<file path="src/rtl/taus_urng_bank.sv">
// taus_urng_bank: multi-channel registered Tausworthe (three-component LFSR) uniform RNG.
// Every channel holds 3 x 32-bit state words. All channels step together and present one
// OUT_W-bit slice each on a valid/ready output register.
//
// Ports:
//   clk, rst           rising-edge clock, synchronous active-high reset
//   en                 permits advancing; 0 freezes generator state
//   seed_we, seed_ch   load seed_s0/1/2 (after fix-up) into channel seed_ch; stalls one cycle
//   seed_s0..seed_s2   seed words
//   out_valid          out_data holds an unconsumed sample set
//   out_ready          consumer accepts when out_valid & out_ready
//   out_data           channel k in bits [k*OUT_W +: OUT_W]
//   out_count          accepted transfers, wraps modulo 2^32
module taus_urng_bank #(
  parameter int unsigned NUM_CH = 2,
  parameter int unsigned OUT_W  = 32,
  parameter logic [31:0] SEED0  = 32'hF111F111,
  parameter logic [31:0] SEED1  = 32'h07770777,
  parameter logic [31:0] SEED2  = 32'hE888E888,
  localparam int unsigned CH_W  = (NUM_CH > 1) ? $clog2(NUM_CH) : 1
) (
  input  logic                    clk,
  input  logic                    rst,
  input  logic                    en,
  input  logic                    seed_we,
  input  logic [CH_W-1:0]         seed_ch,
  input  logic [31:0]             seed_s0,
  input  logic [31:0]             seed_s1,
  input  logic [31:0]             seed_s2,
  output logic                    out_valid,
  input  logic                    out_ready,
  output logic [NUM_CH*OUT_W-1:0] out_data,
  output logic [31:0]             out_count
);

  typedef enum logic {StEmpty, StFull} mode_e;

  mode_e mode_q, mode_d;

  logic [31:0] s0_q [NUM_CH];
  logic [31:0] s1_q [NUM_CH];
  logic [31:0] s2_q [NUM_CH];
  logic [31:0] s0_nxt [NUM_CH];
  logic [31:0] s1_nxt [NUM_CH];
  logic [31:0] s2_nxt [NUM_CH];

  logic [NUM_CH*OUT_W-1:0] data_q, data_nxt;
  logic [31:0]             count_q;
  logic                    hs, adv;

  // Raise degenerate components above the point where their LFSR would lock up.
  function automatic logic [31:0] fixup(logic [31:0] s, logic [31:0] lim);
    return (s < lim) ? s + lim : s;
  endfunction

  // One Tausworthe component step; all intermediates kept at 32 bits.
  function automatic logic [31:0] taus(logic [31:0] s, logic [31:0] mask,
                                       int unsigned sa, int unsigned sb, int unsigned sc);
    logic [31:0] t, b;
    t = (s << sa) ^ s;
    b = t >> sb;
    return ((s & mask) << sc) ^ b;
  endfunction

  // Per-channel decorrelation of the base reset seeds.
  function automatic logic [31:0] kmix(int unsigned k);
    return 32'(k) * 32'h9E3779B9;
  endfunction

  assign out_valid = (mode_q == StFull);
  assign out_data  = data_q;
  assign out_count = count_q;

  assign hs  = out_valid & out_ready;
  // Seed loads take priority over stepping so a seed never mixes with a step.
  assign adv = en & ~seed_we & (~out_valid | out_ready);

  always_comb begin
    logic [31:0] u;
    data_nxt = '0;
    u        = '0;
    for (int unsigned k = 0; k < NUM_CH; k++) begin
      s0_nxt[k] = taus(s0_q[k], 32'hFFFF_FFFE, 13, 19, 12);
      s1_nxt[k] = taus(s1_q[k], 32'hFFFF_FFF8, 2, 25, 4);
      s2_nxt[k] = taus(s2_q[k], 32'hFFFF_FFF0, 3, 11, 17);
      u = s0_nxt[k] ^ s1_nxt[k] ^ s2_nxt[k];
      data_nxt[k*OUT_W +: OUT_W] = OUT_W'(u >> (32 - OUT_W));
    end
  end

  always_comb begin
    mode_d = mode_q;
    unique case (mode_q)
      StEmpty: if (adv) mode_d = StFull;
      StFull:  if (hs && !adv) mode_d = StEmpty;
      default: mode_d = StEmpty;
    endcase
  end

  always_ff @(posedge clk) begin
    if (rst) begin
      mode_q  <= StEmpty;
      data_q  <= '0;
      count_q <= '0;
    end else begin
      mode_q <= mode_d;
      if (adv) data_q <= data_nxt;
      if (hs) count_q <= count_q + 32'd1;
    end
  end

  always_ff @(posedge clk) begin
    for (int unsigned k = 0; k < NUM_CH; k++) begin
      if (rst) begin
        s0_q[k] <= fixup(SEED0 ^ kmix(k), 32'd2);
        s1_q[k] <= fixup(SEED1 ^ kmix(k), 32'd8);
        s2_q[k] <= fixup(SEED2 ^ kmix(k), 32'd16);
      end else if (seed_we && (seed_ch == CH_W'(k))) begin
        s0_q[k] <= fixup(seed_s0, 32'd2);
        s1_q[k] <= fixup(seed_s1, 32'd8);
        s2_q[k] <= fixup(seed_s2, 32'd16);
      end else if (adv) begin
        s0_q[k] <= s0_nxt[k];
        s1_q[k] <= s1_nxt[k];
        s2_q[k] <= s2_nxt[k];
      end
    end
  end

endmodule

</file>
<file path="config.mk">
export PLATFORM = ihp-sg13g2
export DESIGN_NAME = taus_urng_bank
export DESIGN_NICKNAME = d
export VERILOG_FILES = /design/src/rtl/taus_urng_bank.sv
export SDC_FILE = /design/constraint.sdc
export NUM_CORES = 1
export LEC_CHECK = 0
export BUFFER_PORTS_ARGS = -buffer_cell sg13g2_buf_1
export CORE_MARGIN = 22
export CORE_UTILIZATION = 50
export DETAILED_ROUTE_END_ITERATION = 16
export GPL_TIMING_DRIVEN = 0
export PLACE_DENSITY = 0.72
export SLEW_MARGIN = 40
export SYNTH_ARGS = -nofsm -noshare
export SYNTH_HDL_FRONTEND = slang
export SYNTH_SLANG_ARGS = --single-unit
</file>
<file path="constraint.sdc">
create_clock -name clk -period 1.6 [get_ports clk]
set_input_delay 0.16 -clock clk [delete_from_list [all_inputs] [get_ports clk]]
set_output_delay 0.16 -clock clk [all_outputs]
set_load 0.02 [all_outputs]
</file>
# --- Word-level counts from Yosys, hierarchy flattened ---
# Memories as Yosys holds them, arrays and structs flattened.
# Index checks and enable logic that the tools add are counted.
classes:
  add_sub_neg: 4
  multipliers: 0
  n_div: 0
  magnitude_cmp: 3
  eq_ne: 0
  shift: 0
  mux: 32
  n_bitwise: 35
  reduce_logical: 4
ops:
  columns: ["op", "count"]
  rows:
  - ["$mux W32", 15]
  - ["$xor A32 B32 Y32", 10]
  - ["$xor A32 B13 Y32", 2]
  - ["$xor A32 B21 Y32", 2]
  - ["$xor A32 B7 Y32", 2]
  - ["$add A32 B1 Y32 const B", 1]
  - ["$add A32 B2 Y32 const B", 1]
  - ["$add A32 B4 Y32 const B", 1]
  - ["$add A32 B5 Y32 const B", 1]
  - ["$lt A32 B2 Y1 const B", 1]
  - ["$lt A32 B4 Y1 const B", 1]
  - ["$lt A32 B5 Y1 const B", 1]
  - ["$mux W1", 16]
  - ["$or A1 B1 Y1", 13]
  - ["$and A1 B1 Y1", 3]
  - ["$logic_and A1 B1 Y1", 3]
  - ["$not A1 Y1", 3]
  - ["$pmux W1 S2", 1]
  - ["$logic_not A1 Y1", 1]
totals:
  register_bits: 97
  latch_bits: 0
  ramBits: 192
  rom_bits: 0
  in_bits: 102
  out_inout_bits: 97
  word_cells: 84
  n_memories: 3
memory_table:
  columns: ["name", "words", "word_bits", "read_ports", "rd_ports_with_merged_regs", "write_ports", "line", "rtl"]
  rows:
  - ["s0_q", 2, 32, 2, 0, 2, "40", "logic [31:0] s0_q [NUM_CH];"]
  - ["s1_q", 2, 32, 2, 0, 2, "41", "logic [31:0] s1_q [NUM_CH];"]
  - ["s2_q", 2, 32, 2, 0, 2, "42", "logic [31:0] s2_q [NUM_CH];"]

# --- Logic depth before layout (Yosys ltp) ---
# Gate-level depths: netlist of the first run.
logic_depth:
  ltp_word: 8
  ltp_mapped: 8
  mapped_depth_nobuf: 4

# --- Worst setup path after synthesis of the first run ---
# OpenSTA, ideal clock, no wires.
synth_timing:
  path_type: "register to register"
  from: "register mode_q, in the netlist out_valid"
  to: "register count_q[14], in the netlist out_count[14]"
  setup_ns: 0.122
  arrival_ns: 1.100
  slack_ns: 0.379
  stages_incl_launch_ff: 7
  cell_sequence: "dfrbpq_1 -> and4_1 -> buf_8 -> nand4_1 -> buf_4 -> nor4_2 -> mux2_1"
synth_between:
  elab_chain_cells: 1
synth_lines:
  columns: ["element", "line", "rtl"]
  rows:
  - ["start, declared", "38", "mode_e mode_q, mode_d;"]
  - ["start signal, assigned", "102", "mode_q <= StEmpty;"]
  - ["start signal, assigned", "106", "mode_q <= mode_d;"]
  - ["$and A1 B1 Y1", "74", "assign hs = out_valid & out_ready;"]
  - ["end signal, assigned", "108", "if (hs) count_q <= count_q + 32'd1;"]
  - ["end, declared", "48", "logic [31:0] count_q;"]
# Every way passes these cells.
# A chain may end at the register's enable or synchronous reset.

==> flow_summary_export.csv, run 1 <==
group,metric,value,unit
outcome,outcome,"finished clean",
setup_path,path_class,"reg -> reg",
setup_path,timing.critical_path.buf_inv,4,
routing,drt_iter0_markers,1121,
sta,final_hold_viol_count,0,
yosys,synth_ff_type,"dfrbpq_1",
yosys,yosysUniqueCellTypes,34,
setup_path,worst-path-max-fanout,8,
global_route,antenna_found_initial,0,
setup_path,slowest_delay,0.25,ns
sta,skew,0.01024,ns
clocking,numCtsBuffers,44,
layout,drive_above_1_share,7.889,%
sta,max_freq,660.4,MHz
setup_path,cp_slowest_cell,"buf_1",
floorplanning,core,52250,µm²
min_path,hold_path.class,"in -> reg",
yosys,syn_area_per_cell,16.42,µm²
yosys,ys_ff_latch,273,
floorplanning,row_count,60,
place,hpwl,62370,µm
clocking,ctsHoldBuffers,0,
floorplanning,initial_utilization,50.88,%
setup_path,cp_top_family,"buffers and inverters",
clocking,cts_max_level,3,
global_route,grt_util_all_layers,12.83,%
power,p_per_area,573.9,nW/µm²
place,port-buffer-count,189,
clocking,cts_tree,"built",
sta,fin_crit_sh,94.64,%
floorplanning,fp.dieH,274.6,µm
power,p_total,18810,µW
routing,ant_nets,0,
routing,vias,13544,
sta,drv_fanout,0,
power,pwr-share-comb,12.4,%
layout,finalInstanceArea,32780,µm²
floorplanning,die_w,274.6,µm
global_route,grt_pass1_vias,13185,
setup_path,path_cells,"nor2b_1 -> nor3_2 -> buf_2 -> buf_1 -> buf_2 -> buf_1 -> nand2_1 -> nand3_1",
sta,final-max-slew-violation-count,0,
sta,tightest_slew,0.3647,ns
yosys,syn_area,26590,µm²
yosys,synth_cells,1619,
flow_run,drv_cap,0,
layout,antenna_cells,0,
power,p_int,14840,µW
clocking,clock_sinks,273,
setup_path,end_kind,"flip-flop",
layout,area_growth,23.31,%
global_route,grt_max_degree,9,
layout,post-route-util,62.74,%
sta,maxSlewHeadroom,85.46,%
place,place.gp.congestion,0.6003,
yosys,yosysWarningCount,1,
floorplanning,ioPinCount,199,
global_route,grt_pass1_wl,107900,µm
routing,post-route-drc-count,0,
power,irDropWorstVdd,45.34,mV
yosys,yosys.area.top_type_share,50.31,%
setup_path,arrival,1.70,ns
routing,finalWirelength,75520,µm
clocking,cts_root_buf,"buf_8",
sta,rsz0062_at_grt,"no",
clocking,clk_latency,0.31,ns
setup_path,r2r_setup_slack,0.09,ns
sta,setup_viol,0,
yosys,synth-seq-area-share,50.31,%
routing,detail_route.wl_per_cell,33.85,µm
floorplanning,die_area,75400,µm²
power,p_switching,3968,µW
routing,via_per_inst,6.071,
setup_path,cp.required,1.79,ns
power,p_clk_share,33.3,%
floorplanning,tapCellCount,0,
place,dpl-instance-area,30650,µm²
clocking,cts.path.max_buffers,3,
clocking,cts.clk_slew.worst_paths,0.03,ns
power,swShare,21.09,%
setup_path,worstSetupStartpointType,"flip-flop",
sta,period_needed,1.514,ns
global_route,grt_overflow_total,0,
yosys,synthTopCellsByArea,"dfrbpq_1 50%, nand2_1 8.6%, xnor2_1 7.0%",
power,total_leakage_power,1.393,µW
routing,dr.pass1.iters,5,
power,p_seq_share,54.4,%
layout,nets,2328,
yosys,synth_area_leader_cell,"dfrbpq_1",
-- power groups by stage --
stage | clock, µW | combinational, µW | sequential (µW)
after detailed placement | 0 | 2260 | 10300
after global placement | 0 | 2180 | 10300
after global routing | 6500 | 2500 | 10300
final | 6260 | 2330 | 10200
after CTS | 6250 | 2280 | 10200
after floorplan | 0 | 1340 | 10300
-- stage by stage --
stage               setup TNS [ns]  instances  setup slack, ns  hold slack (ns)
floorplan                        0       1891           0.3786           0.2642
global placement                 0       2080           0.3053           0.2722
detailed placement          -22.22       2179          -0.5315           0.2748
CTS                              0       2230        0.0003901          0.04694
global route                     0       2231         0.004167          0.04964
finish                           0       2231          0.08573          0.07357
-- cell families after synthesis --
logic type      synth area share, %
buf+inv                       5.262
xor+xnor                      11.96
mux                           1.228
other cells                 0.02730
compound gates                8.847
flops                         50.31
simple gates                  22.37
-- area by class of cell --
class,count,area (µm²)
tie,273,1981
clock buffer,50,2072
buffer,124,1192
multi-input combinational,1183,11810
clock inverter,1,5.443
fill,2753,19470
sequential,273,13380
timing repair buffer,289,2136
inverter,38,206.8
-- worst min-delay path, delay by kind of cell --
family          cells  cell delay [ns]
compound gates      1             0.06
buf+inv             1             0.06
simple gates        1             0.06
-- flip-flops by register name (all words and copies together), names as in the netlist --
name / count
out_data: 64
s2_q: 56
out_count: 32
s0_q: 62
out_valid: 1
s1_q: 58
-- cells in the mapped netlist (5+ instances only) --
master	number
a22oi_1	36
and2_1	16
xnor2_1	128
nand2b_1	9
nand4_1	6
a21o_1	8
o21ai_1	143
nand2_1	314
nor2b_1	17
a221oi_1	5
mux2_1	18
buf_2	76
buf_4	10
nor3_2	8
nand3_1	181
buf_1	33
inv_1	38
dfrbpq_1	273
nor4_2	9
xor2_1	91
buf_8	5
and4_1	9
nor2_1	81
a21oi_1	54
or3_1	5
nor4_1	20
nor3_1	16
-- final timing paths --
kind	startpoint	to	cells past startpoint
max reg2reg	out_valid	s1_q[1][5]	8
max	out_valid	s1_q[1][5]	8
min reg2reg	out_data[44]	out_data[44]	2
min	en	out_valid	3
-- layer usage --
| layer | up-vias | wire [µm] | track usage (%) |
|---|---|---|---|
| Metal3 | 696 | 33390 | 20.26 |
| Metal2 | 6232 | 35610 | 31.09 |
| Metal1 | 6577 | - | - |
| Metal4 | 39 | 5955 | 0.9269 |
| Metal5 | - | 554 | 0.2349 |
-- placed cells by master, fill, tap and decap left out, drive strengths merged, types with 39 or more instances in the layout --
master / instances
tiehi: 273
xnor2: 128
xor2: 91
inv: 39
nand3: 181
a21oi: 54
nand2: 316
o21ai: 143
buf: 463
dfrbpq: 273
nor2: 81
-- what timing repair did --
item	CTS	global route
endpoints found under the setup margin	65	98
setup buffers	0	1
gates resized for setup	7	10
Power figures use the tool's default switching activity.
==> run 2: changes to the inputs <==
- BUFFER_PORTS_ARGS: -buffer_cell sg13g2_buf_1 -> -buffer_cell sg13g2_buf_2
- clock period: 1.6 -> 1.45 ns (I/O delays scaled with it)
==> flow_summary_export.csv, run 2 (same netlist as run 1, synthesis figures left out) <==
group,metric,value,unit
setup_path,arrival,1.57,ns
layout,drive_above_1_share,17.16,%
global_route,grt_overflow_total,0,
floorplanning,row_count,60,
routing,detail_route.wl_per_cell,34.28,µm
floorplanning,ioPinCount,199,
outcome,outcome,"finished clean",
place,hpwl,62900,µm
floorplanning,fp.dieH,274.6,µm
clocking,numCtsBuffers,44,
power,p_per_area,628.0,nW/µm²
floorplanning,tapCellCount,0,
sta,drv_fanout,0,
sta,period_needed,1.379,ns
layout,area_growth,24.97,%
sta,final-max-slew-violation-count,0,
sta,maxSlewHeadroom,85.58,%
place,port-buffer-count,189,
routing,via_per_inst,6.064,
place,dpl.cell_count,2179,
sta,setup_tns,0,ns
floorplanning,die_area,75400,µm²
flow_run,drv_cap,0,
routing,drt-metal2-wl,36820,µm
power,total_leakage_power,1.392,µW
routing,metal4WireLength,5613,µm
global_route,grt_pass1_wl,108500,µm
routing,ant_nets,0,
layout,largest_register_ffs,64,
power,p_total,20860,µW
sta,rsz0062_at_grt,"no",
layout,nets,2329,
sta,skew,0.006485,ns
sta,final_hold_viol_count,0,
global_route,grt_pass1_vias,13176,
clocking,ctsHoldBuffers,0,
power,p_switching,4409,µW
global_route,grt_util_all_layers,12.94,%
power,p_int,16450,µW
setup_path,path_class,"reg -> reg",
power,swShare,21.13,%
floorplanning,core,52250,µm²
min_path,hold_path.class,"in -> reg",
layout,antenna_cells,0,
routing,drt_iter0_markers,985,
routing,dr.pass1.iters,5,
sta,holdWs,0.04116,ns
layout,mostFrequentLayoutCells,"314 x nand2_1, 285 x buf_2, 273 x tiehi",
sta,tightest_slew,0.3617,ns
floorplanning,initial_utilization,50.88,%
sta,max_freq,725.2,MHz
clocking,cts_max_level,3,
layout,stdcell_count,2232,
clocking,cts.clk_slew.worst_paths,0.03,ns
clocking,cts_tree,"built",
setup_path,cp.required,1.64,ns
setup_path,worstSetupStartpointType,"flip-flop",
setup_path,end_kind,"flip-flop",
sta,setup_viol,0,
sta,fin_crit_sh,95.09,%
global_route,antenna_found_initial,0,
global_route,grt_max_degree,9,
routing,route.metal3.wl,33500,µm
routing,vias,13534,
clocking,clk_latency,0.31,ns
clocking,cts.path.max_buffers,3,
power,pwr-share-comb,12.7,%
power,irDropWorstVdd,13.00,mV
routing,post-route-drc-count,0,
floorplanning,die_w,274.6,µm
layout,layout_commonest_cell,"nand2_1",
place,place.gp.congestion,0.5943,
power,p_seq_share,54.1,%
power,p_clk_share,33.2,%
clocking,clock_sinks,273,
clocking,cts_root_buf,"buf_8",
routing,finalWirelength,76510,µm
setup_path,worst-path-max-fanout,8,
-- run 2: changes by cell type in the layout (fill, tap and decap cells not counted), moves of 2 or more --
cell   previous run  this run
buf_1           310       106
buf_8            14        17
buf_4            13        15
buf_2            85       285
-- run 2: power groups by stage --
| stage | combinational, µW | clock (µW) | sequential [µW] |
|---|---|---|---|
| floorplan | 1480 | 0 | 11300 |
| global placement | 2470 | 0 | 11300 |
| detailed placement | 2570 | 0 | 11400 |
| CTS | 2600 | 6920 | 11300 |
| global route | 2850 | 7210 | 11300 |
| finish | 2640 | 6930 | 11300 |
-- run 2: worst paths after layout --
check | startpoint | to | slack [ns] | cells past startpoint
max reg2reg | out_valid | out_data[1] | 0.07 | 7
max | out_valid | out_data[1] | 0.07 | 7
min | seed_s0[13] | s0_q[0][13] | 0.04 | 3
min reg2reg | out_data[23] | out_data[23] | 0.28 | 2
-- run 2: metrics by stage --
stage	cell area (µm²)	setup slack, ns	util, %
final	33230	0.07114	63.58
after global routing	33230	0.003972	63.58
after floorplan	28560	0.2286	-
after CTS	33150	0.005128	63.45
after detailed placement	30990	-0.6276	59.31
after global placement	30280	0.1992	57.94
-- run 2: worst max-delay path, stage by stage, from the launching register on --
cell	delay [ns]
dfrbpq_2	0.21
nor2b_1	0.09
nor3_2	0.14
buf_2	0.13
buf_2	0.16
buf_2	0.16
buf_2	0.21
a21o_1	0.15
-- run 2: layer usage --
metal,share of wire (%),vias to the layer above,global-route usage (%)
Metal5,0.75,-,0.1672
Metal4,7.3,44,0.7222
Metal3,44,681,20.57
Metal2,48,6226,31.48
Metal1,-,6583,-
-- run 2: area by class of cell --
class	count	area, µm²
inverter	38	206.8
clock buffer	50	2072
tie	273	1981
sequential	273	13380
clock inverter	1	5.443
fill	2672	19030
timing repair buffer	290	2569
buffer	124	1192
multi-input combinational	1183	11820
-- run 2: timing repair --
action | CTS | global route
pin swaps | 2 | 4
setup endpoints to repair | 198 | 63
setup buffers | 2 | 0
gates resized for setup | 23 | 19
==> run 3: changes to the inputs <==
- CELL_PAD_IN_SITES_DETAIL_PLACEMENT: unset -> 1
- CELL_PAD_IN_SITES_GLOBAL_PLACEMENT: unset -> 1
- CORE_MARGIN: 22 -> 17
- CORE_UTILIZATION: 50 -> 47
- PLACE_DENSITY: 0.72 -> unset
- PLACE_DENSITY_LB_ADDON: unset -> 0.1
==> flow_summary_export.csv, run 3 (same netlist as run 1, synthesis figures left out) <==
group,metric,value,unit
outcome,outcome,"finished clean",
routing,ant_nets,0,
flow_run,drv_cap,0,
floorplanning,fp.dieH,271.8,µm
floorplanning,row_count,62,
clocking,clock_sinks,273,
clocking,cts_root_buf,"buf_8",
floorplanning,die_area,73890,µm²
power,p_per_area,631.8,nW/µm²
setup_path,worstSetupStartpointType,"flip-flop",
routing,vias,13567,
clocking,numCtsBuffers,44,
sta,max_freq,715.5,MHz
power,p_total,20970,µW
sta,maxSlewHeadroom,84.27,%
global_route,grt_pass1_wl,117000,µm
sta,rsz0062_at_grt,"no",
min_path,hold_path.class,"in -> reg",
clocking,ctsHoldBuffers,0,
floorplanning,core,55570,µm²
global_route,grt_pass1_vias,13928,
sta,skew,0.006674,ns
sta,period_needed,1.398,ns
floorplanning,ioPinCount,199,
sta,fin_crit_sh,96.39,%
routing,dr.pass1.iters,5,
setup_path,end_kind,"flip-flop",
clocking,cts_tree,"built",
sta,setup_viol,0,
global_route,grt_overflow_total,0,
routing,finalWirelength,82450,µm
layout,antenna_cells,0,
setup_path,path_class,"reg -> reg",
layout,largest_register_ffs,64,
floorplanning,tapCellCount,0,
global_route,antenna_found_initial,0,
clocking,cts.path.max_buffers,3,
global_route,grt_util_all_layers,14.41,%
layout,post-route-util,59.74,%
setup_path,arrival,1.58,ns
layout,layout_commonest_cell,"nand2_1",
place,hpwl,68240,µm
clocking,cts_max_level,3,
routing,detail_route.wl_per_cell,36.96,µm
clocking,clk_latency,0.31,ns
routing,via_per_inst,6.081,
routing,drt_iter0_markers,997,
setup_path,worst-path-max-fanout,8,
power,total_leakage_power,1.377,µW
sta,final_hold_viol_count,0,
sta,final-max-slew-violation-count,0,
power,irDropWorstVdd,24.81,mV
clocking,cts.clk_slew.worst_paths,0.03,ns
layout,mostFrequentLayoutCells,"314 x nand2_1, 282 x buf_2, 273 x tiehi",
floorplanning,initial_utilization,47.84,%
sta,holdWs,0.04918,ns
layout,drive_above_1_share,16.94,%
floorplanning,die_w,271.8,µm
layout,nets,2328,
sta,tightest_slew,0.3944,ns
routing,post-route-drc-count,0,
global_route,grt_max_degree,9,
layout,area_growth,24.86,%
place,port-buffer-count,189,
setup_path,cp.required,1.64,ns
sta,drv_fanout,0,
place,place.gp.congestion,0.6135,
-- run 3: changes by cell type in the layout (fill, tap and decap cells not counted) --
cell | before | now
nor3_1 | 14 | 16
buf_2 | 285 | 282
a21oi_2 | 0 | 1
buf_4 | 15 | 14
buf_1 | 106 | 109
a21oi_1 | 54 | 53
nor3_2 | 10 | 8
-- run 3: worst paths after layout --
check	from	to	slack, ns	cells past startpoint
min	seed_s1[25]	s1_q[0][25]	0.05	3
min reg2reg	out_data[23]	out_data[23]	0.28	2
max	out_count[1]	out_count[13]	0.05	8
max reg2reg	out_count[1]	out_count[13]	0.05	8
-- run 3: timing repair --
item,in CTS,in global routing
pin swaps,0,3
resized for setup,22,15
gates cloned,0,0
setup endpoints to repair,164,85
setup buffers,1,0
-- run 3: area by class of cell --
type                    count  area [µm²]
fillers                  3691       22380
flip-flops and latches    273       13380
multi-input cells        1183       11810
repair buffers            289        2549
clock buffers              50        2072
tie cells                 273        1981
plain buffers             124        1192
inverters                  38       206.8
clock inverters             1       5.443
-- run 3: per-layer routing --
layer   share of wire, %  routed length, µm  vias up  track usage, %
Metal1                 -                  -     6586               -
Metal2                51              41640     6494           35.10
Metal3                44              36420      479           22.87
Metal4               5.3               4341        8          0.9281
Metal5             0.051                 42        -               0
-- run 3: critical path, cell delays in order, from the launching register on --
cell and delay, ns:
dfrbpq_1 0.21, and4_1 0.19, buf_8 0.09, buf_4 0.11
nand4_1 0.12, buf_4 0.10, buf_4 0.09, nor4_2 0.16
mux2_1 0.19
-- run 3: per-stage QoR --
step | cell area, µm² | setup TNS, ns | setup slack (ns) | std cells
2_1_floorplan | 28560 | 0 | 0.2286 | 1891
3_3_place_gp | 30280 | 0 | 0.1761 | 2080
3_5_place_dp | 30990 | -47.06 | -0.6447 | 2179
4_1_cts | 33140 | 0 | 0.02847 | 2231
5_1_grt | 33200 | 0 | 0.001915 | 2231
6_report | 33200 | 0 | 0.05241 | 2231
-- run 3: report_power, final --
part | switching (µW) | internal, µW | total, µW
sequential | 411 | 10900 | 11300
clock | 2400 | 4550 | 6950
combinational | 1710 | 1020 | 2730
